## src/rtl/booth_product_accumulator.sv

```systemverilog
`default_nettype none
// ============================================================================
// booth_product_accumulator
// Saturating signed accumulator that folds a group of multiplier products into
// one result, delivered over valid/ready with term count and overflow flag.
// Revision: 1.0
// ============================================================================
module booth_product_accumulator #(
   parameter int PROD_WIDTH = 18,
   parameter int ACC_WIDTH  = 24,
   parameter int MAX_TERMS  = 16,
   parameter int CNT_WIDTH  = 5
) (
   input  logic                  clk,
   input  logic                  rst_n,
   input  logic                  clear,
   input  logic                  in_valid,
   output logic                  in_ready,
   input  logic [PROD_WIDTH-1:0] in_prod,
   input  logic                  in_last,
   output logic                  out_valid,
   input  logic                  out_ready,
   output logic [ACC_WIDTH-1:0]  out_acc,
   output logic [CNT_WIDTH-1:0]  out_count,
   output logic                  out_ovf
);

   typedef enum logic [1:0] {
      IDLE  = 2'd0,
      ACCUM = 2'd1,
      DONE  = 2'd2
   } state_t;

   localparam logic [CNT_WIDTH-1:0] MAX_CNT = CNT_WIDTH'(MAX_TERMS);
   localparam logic [ACC_WIDTH-1:0] ACC_MAX = {1'b0, {(ACC_WIDTH-1){1'b1}}};
   localparam logic [ACC_WIDTH-1:0] ACC_MIN = {1'b1, {(ACC_WIDTH-1){1'b0}}};

   state_t                 state_q, state_d;
   logic [ACC_WIDTH-1:0]   acc_q, acc_d;
   logic [CNT_WIDTH-1:0]   count_q, count_d;
   logic                   ovf_q, ovf_d;

   logic [ACC_WIDTH:0]     sum;
   logic [CNT_WIDTH-1:0]   count_inc;
   logic                   accept;
   logic                   close_grp;

   assign in_ready  = (state_q != DONE);
   assign out_valid = (state_q == DONE);
   assign out_acc   = acc_q;
   assign out_count = count_q;
   assign out_ovf   = ovf_q;

   assign accept    = in_valid & in_ready;
   // One guard bit above the accumulator exposes signed overflow of the add.
   assign sum       = {acc_q[ACC_WIDTH-1], acc_q}
                    + {{(ACC_WIDTH+1-PROD_WIDTH){in_prod[PROD_WIDTH-1]}}, in_prod};
   assign count_inc = count_q + CNT_WIDTH'(1);
   assign close_grp = in_last | (count_inc == MAX_CNT);

   always_comb begin
      state_d = state_q;
      acc_d   = acc_q;
      count_d = count_q;
      ovf_d   = ovf_q;
      if (clear) begin
         state_d = IDLE;
         acc_d   = '0;
         count_d = '0;
         ovf_d   = 1'b0;
      end else begin
         unique case (state_q)
            IDLE, ACCUM: begin
               if (accept) begin
                  count_d = count_inc;
                  if (sum[ACC_WIDTH] != sum[ACC_WIDTH-1]) begin
                     acc_d = sum[ACC_WIDTH] ? ACC_MIN : ACC_MAX;
                     ovf_d = 1'b1;
                  end else begin
                     acc_d = sum[ACC_WIDTH-1:0];
                  end
                  state_d = close_grp ? DONE : ACCUM;
               end
            end
            DONE: begin
               if (out_ready) begin
                  state_d = IDLE;
                  acc_d   = '0;
                  count_d = '0;
                  ovf_d   = 1'b0;
               end
            end
            default: begin
               state_d = IDLE;
               acc_d   = '0;
               count_d = '0;
               ovf_d   = 1'b0;
            end
         endcase
      end
   end

   always_ff @(posedge clk or negedge rst_n) begin
      if (!rst_n) begin
         state_q <= IDLE;
         acc_q   <= '0;
         count_q <= '0;
         ovf_q   <= 1'b0;
      end else begin
         state_q <= state_d;
         acc_q   <= acc_d;
         count_q <= count_d;
         ovf_q   <= ovf_d;
      end
   end

endmodule
`default_nettype wire

```

## config.mk

```make
export PLATFORM = asap7
export DESIGN_NAME = booth_product_accumulator
export DESIGN_NICKNAME = d
export VERILOG_FILES = /design/src/rtl/booth_product_accumulator.sv
export SDC_FILE = /design/constraint.sdc
export NUM_CORES = 1
export LEC_CHECK = 0
export BUFFER_PORTS_ARGS = -buffer_cell BUFx4_ASAP7_75t_R
export CORE_ASPECT_RATIO = 0.9
export CORE_UTILIZATION = 43
export CORNER = TC
export CTS_CLUSTER_DIAMETER = 40
export DETAILED_ROUTE_END_ITERATION = 8
export GPL_TIMING_DRIVEN = 0
export PLACE_DENSITY = 0.63
export SETUP_SLACK_MARGIN = 5.0
export SYNTH_ARGS = -nofsm -noshare
export SYNTH_HDL_FRONTEND = slang
export SYNTH_SLANG_ARGS = --single-unit
```

## constraint.sdc

```tcl
# times in ps, capacitances in fF
create_clock -name clk -period 1010 [get_ports clk]
set_input_delay 50.5 -clock clk [delete_from_list [all_inputs] [get_ports clk]]
set_output_delay 50.5 -clock clk [all_outputs]
set_load 2 [all_outputs]
```

### Yosys cells after proc, flatten, opt, wreduce, memory -nomap -nowiden

Index checks and enable logic that the tools add are counted.
Widths: inputs -> output; s select.

| storage, ports and cells | value |
|---|---|
| bits in registers | 32 |
| word-level logic and storage cells | 40 |
| input port bits | 24 |

| operators by class | value |
|---|---|
| bitwise operators | 2 |
| equality and inequality tests | 8 |
| reduce and logical (&&, ||, !) cells | 4 |
| mux-type cells | 20 |
| add/sub/neg operators | 2 |

Operators by type and width:

| kind | count |
|---|---|
| $mux 24 | 5 |
| $pmux 24 s2 | 1 |
| $add 24x18->25 | 1 |
| $mux 5 | 3 |
| $pmux 5 s2 | 1 |
| $mux 2 | 4 |
| $ne 3x3->1 const B | 2 |
| $add 5x1->5 const B | 1 |
| $eq 5x5->1 const B | 1 |
| $mux 1 | 4 |
| $pmux 2 s2 | 1 |
| $ne 3x2->1 const B | 1 |
| $reduce_and 3->1 | 1 |
| $eq 2x1->1 const B | 1 |
| $eq 2x2->1 const B | 1 |
| $logic_not 2->1 | 1 |
| $ne 2x2->1 const B | 1 |
| $pmux 1 s2 | 1 |
| $reduce_and 2->1 | 1 |
| $reduce_or 2->1 | 1 |
| $and 1x1->1 | 1 |
| $ne 1x1->1 | 1 |
| $or 1x1->1 | 1 |

### Depth between registers and ports, before layout

Gate-level depths: netlist of the first run.

| depth | value |
|---|---|
| depth after elaboration | 7 |
| mapped depth | 13 |

### Worst setup path before layout of the first run

OpenSTA, ideal clock, no wires.

| timing | value |
|---|---|
| kind | register -> register |
| start point | register acc_q[2], in the netlist out_acc[2] |
| end point | register acc_q[11], in the netlist out_acc[11] |
| arrival | 462.0 ps |
| stages on the path, launching flop included | 14 |
| path buffers | 2 |
| library setup time | 28.6 ps |
| path slack | 519.5 ps |
| cells stage by stage | DFFASRHQNx1 INVx4 AO222x2 OA211x2 AO21x2 AND4x1 OA21x2 NOR2x1 FAx1 OA21x2 BUFx2 BUFx2 OAI21x1 AOI22x1 |

| on the way | value |
|---|---|
| word-level cells in the longest chain between the ends | 6 |
| elaborated cells between the ends (all ways) | 7 |

RTL lines:

| item | RTL line | RTL |
|---|---|---|
| start, declared | 39 | `logic [ACC_WIDTH-1:0] acc_q, acc_d;` |
| start signal, assigned | 106 | `acc_q <= '0;` |
| start signal, assigned | 111 | `acc_q <= acc_d;` |
| $add 24x18->25 (*) | 57 | `+ {{(ACC_WIDTH+1-PROD_WIDTH){in_prod[PROD_WIDTH-1]}}, in_prod};` |
| $mux 24 or $ne 1x1->1 (tied branches) | 77, 76 |  |
| $mux 24 (*) | 76 | `if (sum[ACC_WIDTH] != sum[ACC_WIDTH-1]) begin` |
| $mux 24 (*) | 74 | `if (accept) begin` |
| $pmux 24 s2 (*) | 72 | `unique case (state_q)` |
| $mux 24 (*) | 66 | `if (clear) begin` |

Every way passes the cells marked *; elsewhere a longest branch is shown, timed or not. The select of a mux whose other input is x is not followed.
A chain may end at the register's enable or synchronous reset.

### Final worst setup path of the first run

| timing | value |
|---|---|
| start point | register acc_q[2], in the netlist out_acc[2] |
| end point | register acc_q[16], in the netlist out_acc[16] |

Same word-level chain as after synthesis.

==> run metrics, run 1 <==
reg2reg start out_acc[2]; Yosys top cell area share 0.262; Placer Congestion 0.556; status finished clean; FF/Latch Area 12.1 um2; Residual DRC 0; cts bufs inserted 5; worst-case clock skew 3.83 ps; FFs w/ async S/R, synth 1.00; Final WS setup 488 ps; worst setup path class flop to flop; first-pass GRT wire length 1650 um; die height 11.8 um; pwr dens 4950 nW/um2; reg2reg end out_acc[16]; slowest CP cell DFFASRHQNx1; Iteration-0 DRC Markers 69; mean post-synth cell area 0.129 um2; worst hold-check path type input pin to asynchronous set/reset pin; Net Sw Frac 0.427; CP Max Fanout 10; Top FF cell, synth DFFASRHQNx1; hold_buf cts 0; M2 WL 420 um; CP startpoint out_acc[2]; commonest non-fill, non-tap cell in the layout BUFx4; pre-CTS setup slack 488 ps; RSZ-0062 raised after global routing false; Reg2Reg Depth 13; largest net degree at the start of global routing 33; number of fill cells 602; Die Span X 12.9 um; Worst-path clk slew 23 ps; Antenna Nets Post-Route 0; register-to-register path setup slack 488 ps; Post-CTS Resized 0; final core occ 0.531; Net Switching 119 uW; Yosys cell types 40; Crit path required time 1047 ps; maximum vdd drop 1.84 mV; Worst Tran Pin Value 86.5 ps; antenna diode count 0; CP endpoint kind flop; # port buffers 55; buffers and inverters on the worst path 3; flops & latches, synth 32; DP HPWL 768 um; via density per instance 7.13; DRT Pass-1 Iters 4; Flop pwr share 0.221; initial core utilization 0.437; Worst EP arrival 559 ps; DIE AREA 153 um2; GRT Total Usage 0.0825; post-route minimum period 522 ps; number of global-route vias before repair 3459; TNS Setup 0 ps; post-synthesis sequential area ratio 0.262; Comb pwr share 0.672; CTS Sinks 32; Worst path depth 13; htree depth 2; static leakage 41.6 nW; Worst path max stage delay 81 ps; CP Cell Sequence INVx4 > AO222x2 > OA211x2 > AO21x2 > AND4x1 > OA21x2 > NOR2x1 > FAx1 > OA21x2 > BUFx2 > BUFx2 > OAI21x1 > AOI22x1; fmax 1920 MHz; Area Overhead vs Synth 21.6%; clock root cell BUFx4; Setup-failing EPs final 0; worst rel slew slack 0.730; Cell Rows 36; share of post-route cells with drive strength above 1 0.420; Yosys top cell by area DFFASRHQNx1; Multi-input gate area 30.7 um2; Post-CTS Repair Setup Buffers 0; Clk network pwr share 0.106; Cells after Synth 358; M4 wire len 83 um; uppermost layer routed M5; Hold Fails Final Rpt 0; Pint 160 uW; Mapped Area 46.3 um2; ranking of synthesized cells by area DFFASRHQNx1 (26%), XNOR2x2 (10%), AO21x1 (7.0%), AOI22x1 (5.0%), OAI21x1 (4.8%); max-capacitance violation count 0; CTS tree built; Slew Viols, Final 0; GRT overflow 0; maximum clock path buffer count 2; Clk Latency, worst-skew pair 55 ps; Net count, final 477; Yosys warnings 1; # IOs 56; Top delay family on crit path compound AO/OA/AOI/OAI gates; total power draw 279 uW; final wirelength 1010 um; Setup crit start kind flop; Vias 3735; Routed WL per cell 1.92 um; routed wl M3 475 um; Worst Setup EP out_acc[16]; most frequent cells in the layout BUFx4 (60), AO21x1 (37), INVx1 (34), DFFASRHQNx1 (32), TIEHIx1 (32); final period utilization 0.517; core area 106 um2
## per-layer routing
metal | GRT usage | vias up
M3 | 0.160 | 180
M7 | 0 | -
M6 | 0 | 0
M5 | 0.0172 | 0
M2 | 0.203 | 2099
M4 | 0.0221 | 36
M1 | - | 1420
## final cells by class
type                       count  area share
clock inverter                 1     0.00129
multi-input combinational    267       0.545
tap                           72      0.0373
inverter                      43      0.0362
tie                           32      0.0248
buffer                        15      0.0254
timing repair buffer          55      0.0996
sequential                    32       0.215
clock buffer                   7      0.0153
## state kept, by name (all words and copies together), names as in the netlist
name and count:
out_count 5, state_q 2, out_ovf 1, out_acc 24
## worst min path at each step
stage	end	startpoint	slack [ps]	cells after the start
after floorplan	out_acc[0]	rst_n	29	0
after global placement	out_acc[0]	out_acc[0]	61	1
after detailed placement	out_acc[23]	out_acc[23]	63	1
after CTS	out_acc[22]	rst_n	8	1
after global routing	out_acc[22]	rst_n	8	1
final	out_acc[22]	rst_n	7	1
## worst reg2reg max path, stage by stage, from the launching register on
cell and delay, ps:
DFFASRHQNx1 81, INVx4 16, AO222x2 44, OA211x2 42, AO21x2 35, AND4x1 25, OA21x2 28, NOR2x1 15
FAx1 61, OA21x2 32, BUFx2 29, BUFx2 52, OAI21x1 26, AOI22x1 17
## synthesized netlist by cell type (9+ instances only)
master and instances:
AO21x1 37, INVx1 34, DFFASRHQNx1 32, XNOR2x2 29, AND2x2 22, OAI21x1 19
AOI22x1 16, NAND2x1 14, OA211x2 14, OR2x2 14, OA21x2 13, BUFx2 12
AO22x1 11, OR3x1 11, AND3x1 9
## power groups by stage
stage | Combinational, mW | Sequential [mW] | Clock (mW)
2_1_floorplan | 0.151 | 0.0608 | 0
3_3_place_gp | 0.187 | 0.0624 | 0
3_5_place_dp | 0.187 | 0.0627 | 0
4_1_cts | 0.188 | 0.0618 | 0.0306
5_1_grt | 0.196 | 0.0630 | 0.0319
6_report | 0.187 | 0.0618 | 0.0297
## stage by stage
stage | hold slack (ps) | cell area [um2] | std cells
finish | 6.88 | 56.3 | 524
floorplan | 29.3 | 47.7 | 389
detailed placement | 62.8 | 55.4 | 516
CTS | 8.22 | 56.3 | 524
global placement | 61.5 | 55.4 | 516
global route | 8.45 | 56.3 | 524
## kinds of logic (layout without fill, tap and decap cells)
| kind of cell | Yosys count | in the layout | synth area share |
|---|---|---|---|
| flops | 32 | 32 | 0.262 |
| fa+ha+maj | 5 | 5 | 0.0173 |
| compound gates | 132 | 132 | 0.331 |
| simple gates | 98 | 98 | 0.203 |
| other cells | 1 | 32 | 0.000944 |
| buf+inv | 58 | 121 | 0.0749 |
| xor+xnor | 32 | 32 | 0.111 |
(Power assumes the default switching activity.)
==> run 2, diff against run 1 <==
==> constraint.sdc (replaced) <==
# times in ps, capacitances in fF
create_clock -name clk -period 510 [get_ports clk]
set_input_delay 25.5 -clock clk [delete_from_list [all_inputs] [get_ports clk]]
set_output_delay 25.5 -clock clk [all_outputs]
set_load 2 [all_outputs]
==> run metrics, run 2 (synthesis results as in run 1) <==
CP endpoint kind flop; Iteration-0 DRC Markers 75; reg2reg start out_acc[2]; maximum clock path buffer count 2; Final Cell Area 57.0 um2; DIE AREA 153 um2; placed cell areas 55.4 um2; Placer Congestion 0.556; register-to-register path setup slack 24 ps; number of global-route vias before repair 3491; Net count, final 485; RSZ-0062 raised after global routing false; maximum vdd drop 3.67 mV; # port buffers 55; post-route minimum period 486 ps; DRT Pass-1 Iters 4; worst setup path class flop to flop; antenna diode count 0; Cell Rows 36; GRT Total Usage 0.0833; Setup-failing EPs final 0; commonest non-fill, non-tap cell in the layout BUFx4; htree depth 2; CTS Sinks 32; worst hold-check path type input pin to flop; hold endpoint state_q[1]; Antenna Nets Post-Route 0; max-capacitance violation count 0; hold depth 3; Area Overhead vs Synth 23.1%; status finished clean; Clk Latency, worst-skew pair 56 ps; clock root cell BUFx4; TNS Setup 0 ps; die height 11.8 um; reg2reg end out_acc[16]; Routed WL per cell 1.91 um; worst rel slew slack 0.759; Die Span X 12.9 um; cts bufs inserted 5; GRT overflow 0; Worst EP arrival 523 ps; Slew Viols, Final 0; final period utilization 0.952; Hold Fails Final Rpt 0; # IOs 56; hold wc startpoint clear; Residual DRC 0; pwr dens 9790 nW/um2; Final Non-Filler Cells 532; CP Max Fanout 10; Setup crit start kind flop; Worst-path clk slew 22 ps; share of post-route cells with drive strength above 1 0.430; largest net degree at the start of global routing 22; max reg flops 24; fmax 2060 MHz; CTS tree built; most frequent cells in the layout BUFx4 (60), AO21x1 (37), INVx1 (34), DFFASRHQNx1 (32), TIEHIx1 (32); final core occ 0.538; DP Cell Count 516; Reg2Reg Depth 13; final wirelength 1020 um; static leakage 42.5 nW; via density per instance 7.14; Vias 3801; DP HPWL 768 um; core area 106 um2; first-pass GRT wire length 1670 um; Worst Tran Pin Value 77.1 ps; worst-case clock skew 4.19 ps; Crit path required time 547 ps; initial core utilization 0.437
-- run 2: cell count changes in the layout (fill, tap and decap cells not counted) --
| cell | delta |
|---|---|
| BUFx3 | +3 |
| BUFx2 | +4 |
| BUFx6f | +1 |
-- run 2: power breakdown --
part | switching (mW) | leakage [nW] | internal, mW | total [mW]
sequential | 0.0284 | 5.16 | 0.0917 | 0.120
combinational | 0.181 | 36.2 | 0.197 | 0.379
clock | 0.0279 | 1.15 | 0.0316 | 0.0595
-- run 2: worst max path at each step --
| stage | startpoint | endpoint | slack, ps | depth (start not counted) |
|---|---|---|---|---|
| after CTS | out_acc[10] | out_acc[16] | 9 | 13 |
| after floorplan | out_acc[2] | out_acc[11] | 19 | 13 |
| final | out_acc[2] | out_acc[16] | 24 | 13 |
| after global routing | out_acc[2] | out_acc[16] | 12 | 13 |
| after global placement | out_acc[2] | out_acc[14] | -9 | 13 |
| after detailed placement | out_acc[2] | out_acc[16] | -12 | 13 |
-- run 2: routing by layer --
metal / GRT usage / vias to the layer above / wire [um]
M2: 0.205 / 2131 / 424
M1: - / 1436 / -
M6: 0 / 0 / 0
M4: 0.0218 / 38 / 80
M7: 0 / - / 0
M5: 0.0172 / 0 / 29
M3: 0.162 / 196 / 480
-- run 2: cell type report --
type	instances	area [um2]
fill	605	49.0
multi-input combinational	267	30.7
sequential	32	12.1
timing repair buffer	63	6.24
tap	72	2.10
inverter	43	2.04
buffer	15	1.50
tie	32	1.40
clock buffer	7	0.860
clock inverter	1	0.0729
-- run 2: metrics by stage --
stage	total power [mW]	setup WS, ps	hold slack, ps
floorplan	0.420	19.5	4.34
global placement	0.493	-9.44	44.6
detailed placement	0.495	-11.6	45.4
CTS	0.557	8.79	0.0532
global route	0.582	11.9	0.505
finish	0.558	24.4	1.01
-- run 2: critical path, cell delays in order, from the launching register on --
cell and delay (ps):
DFFASRHQNx1 73, INVx4 14, AO222x2 42, OA211x2 42, AO21x2 35, AND4x1 24
OA21x2 28, NOR2x1 15, FAx1 61, OA21x2 32, BUFx2 30, BUFx6f 32
OAI21x1 16, AOI22x1 16
-- run 2: repair_timing --
| action | CTS | global route |
|---|---|---|
| hold buffers | 5 | 0 |
| hold endpoints to repair | 34 | 0 |
| setup buffers | 1 | 2 |
| gates cloned | 0 | 0 |
| resized for setup | 1 | 2 |
| setup endpoints to repair | 10 | 10 |
==> run 3, diff against run 2 <==
--- a/config.mk
+++ b/config.mk
@@ -9,6 +9,7 @@
 export CORE_ASPECT_RATIO = 0.9
 export CORE_UTILIZATION = 43
 export CORNER = TC
+export CTS_BUF_LIST = BUFx16f_ASAP7_75t_R
 export CTS_CLUSTER_DIAMETER = 40
 export DETAILED_ROUTE_END_ITERATION = 8
 export GPL_TIMING_DRIVEN = 0
==> run metrics, run 3 (synthesis results as in run 1) <==
status finished clean; number of global-route vias before repair 3462; worst-case clock skew 3.22 ps; buffers and inverters on the worst path 3; maximum vdd drop 5.10 mV; reg2reg end out_acc[16]; Final Cell Area 57.5 um2; CP Max Fanout 10; CTS Sinks 32; DRT Pass-1 Iters 4; share of post-route cells with drive strength above 1 0.424; pwr dens 10500 nW/um2; GRT overflow 0; CP endpoint kind flop; Net count, final 480; Worst Tran Pin Value 88.4 ps; post-route minimum period 486 ps; placed cell areas 55.4 um2; Top delay family on crit path compound AO/OA/AOI/OAI gates; CTS tree built; final wirelength 1020 um; reg2reg start out_acc[2]; Placer Congestion 0.556; worst rel slew slack 0.724; # port buffers 55; Vias 3777; Hold Fails Final Rpt 0; commonest non-fill, non-tap cell in the layout BUFx4; Crit path required time 529 ps; Worst-path clk slew 11 ps; largest net degree at the start of global routing 33; die height 11.8 um; worst hold-check path type input pin to asynchronous set/reset pin; cts bufs inserted 5; most frequent cells in the layout BUFx4 (55), AO21x1 (37), INVx1 (34), DFFASRHQNx1 (32), TIEHIx1 (32); Slew Viols, Final 0; clock root cell BUFx16f; core area 106 um2; Die Span X 12.9 um; GRT Total Usage 0.0834; final period utilization 0.952; Residual DRC 0; htree depth 2; first-pass GRT wire length 1660 um; static leakage 43.7 nW; antenna diode count 0; fmax 2060 MHz; slowest CP cell DFFASRHQNx1; Worst path max stage delay 69 ps; maximum clock path buffer count 2; Iteration-0 DRC Markers 92; DP HPWL 768 um; max-capacitance violation count 0; Setup crit start kind flop; initial core utilization 0.437; RSZ-0062 raised after global routing false; Area Overhead vs Synth 24.2%; Final Non-Filler Cells 527; Clk Latency, worst-skew pair 41 ps; # IOs 56; Worst EP arrival 504 ps; DIE AREA 153 um2; worst setup path class flop to flop; register-to-register path setup slack 24 ps; Routed WL per cell 1.93 um; max reg flops 24; most used cell, CP OA21x2; Reg2Reg Depth 13; Setup-failing EPs final 0; via density per instance 7.17; CP Cell Sequence INVx4 > AO222x2 > OA211x2 > AO21x2 > AND4x1 > OA21x2 > NOR2x1 > FAx1 > OA21x2 > BUFx2 > BUFx6f > OAI21x1 > AOI22x1; worst hold slack 0.0495 ps; Antenna Nets Post-Route 0; Cell Rows 36; number of fill cells 603; DP Cell Count 516
## run 3: cell count changes in the layout (fill, tap and decap cells not counted)
cell	change
BUFx4	-5
BUFx8	-2
BUFx2	-5
BUFx16f	+5
INVx2	+2
## run 3: layout make-up
class                      count  area, um2  area share
multi-input combinational    267       30.7       0.533
timing repair buffer          58       5.88       0.102
clock buffer                   5       1.60      0.0279
inverter                      43       2.04      0.0355
tap                           72       2.10      0.0365
buffer                        15       1.50      0.0261
tie                           32       1.40      0.0243
clock inverter                 3      0.190     0.00329
sequential                    32       12.1       0.211
## run 3: timing repair
action                     4_1_cts  5_1_grt
gates resized for setup          1        2
setup endpoints to repair       10       10
setup buffers                    1        2
hold buffers                     0        0
## run 3: per-layer routing
layer	share of wire	wire length [um]	vias up	GRT usage
M2	0.42	425	2111	0.203
M1	-	-	1426	-
M4	0.078	79	39	0.0244
M3	0.47	479	199	0.160
M7	0	0	-	0
M6	0.0020	2	0	0
M5	0.029	29	2	0.0197
## run 3: worst max path at each step
stage / startpoint / to / slack, ps / cells after the start
floorplan: out_acc[2] / out_acc[11] / 19 / 13
CTS: out_acc[10] / out_acc[16] / 9 / 13
detailed placement: out_acc[2] / out_acc[16] / -12 / 13
finish: out_acc[2] / out_acc[16] / 24 / 13
global placement: out_acc[2] / out_acc[14] / -9 / 13
global route: out_acc[2] / out_acc[16] / 12 / 13
## run 3: power by group
group | total (mW) | switching [mW] | internal, mW | leakage [nW]
Clock | 0.105 | 0.0358 | 0.0693 | 2.74
Sequential | 0.121 | 0.0285 | 0.0925 | 5.16
Combinational | 0.378 | 0.181 | 0.197 | 35.8
## run 3: per-stage QoR
| step | util | setup TNS (ps) | total power, mW | worst slack (ps) |
|---|---|---|---|---|
| 3_3_place_gp | 0.523 | -86.2 | 0.493 | -9.44 |
| 3_5_place_dp | 0.523 | -108 | 0.495 | -11.6 |
| 2_1_floorplan | - | 0 | 0.420 | 19.5 |
| 6_report | 0.543 | 0 | 0.604 | 24.4 |
| 4_1_cts | 0.540 | 0 | 0.603 | 8.75 |
| 5_1_grt | 0.543 | 0 | 0.629 | 11.5 |
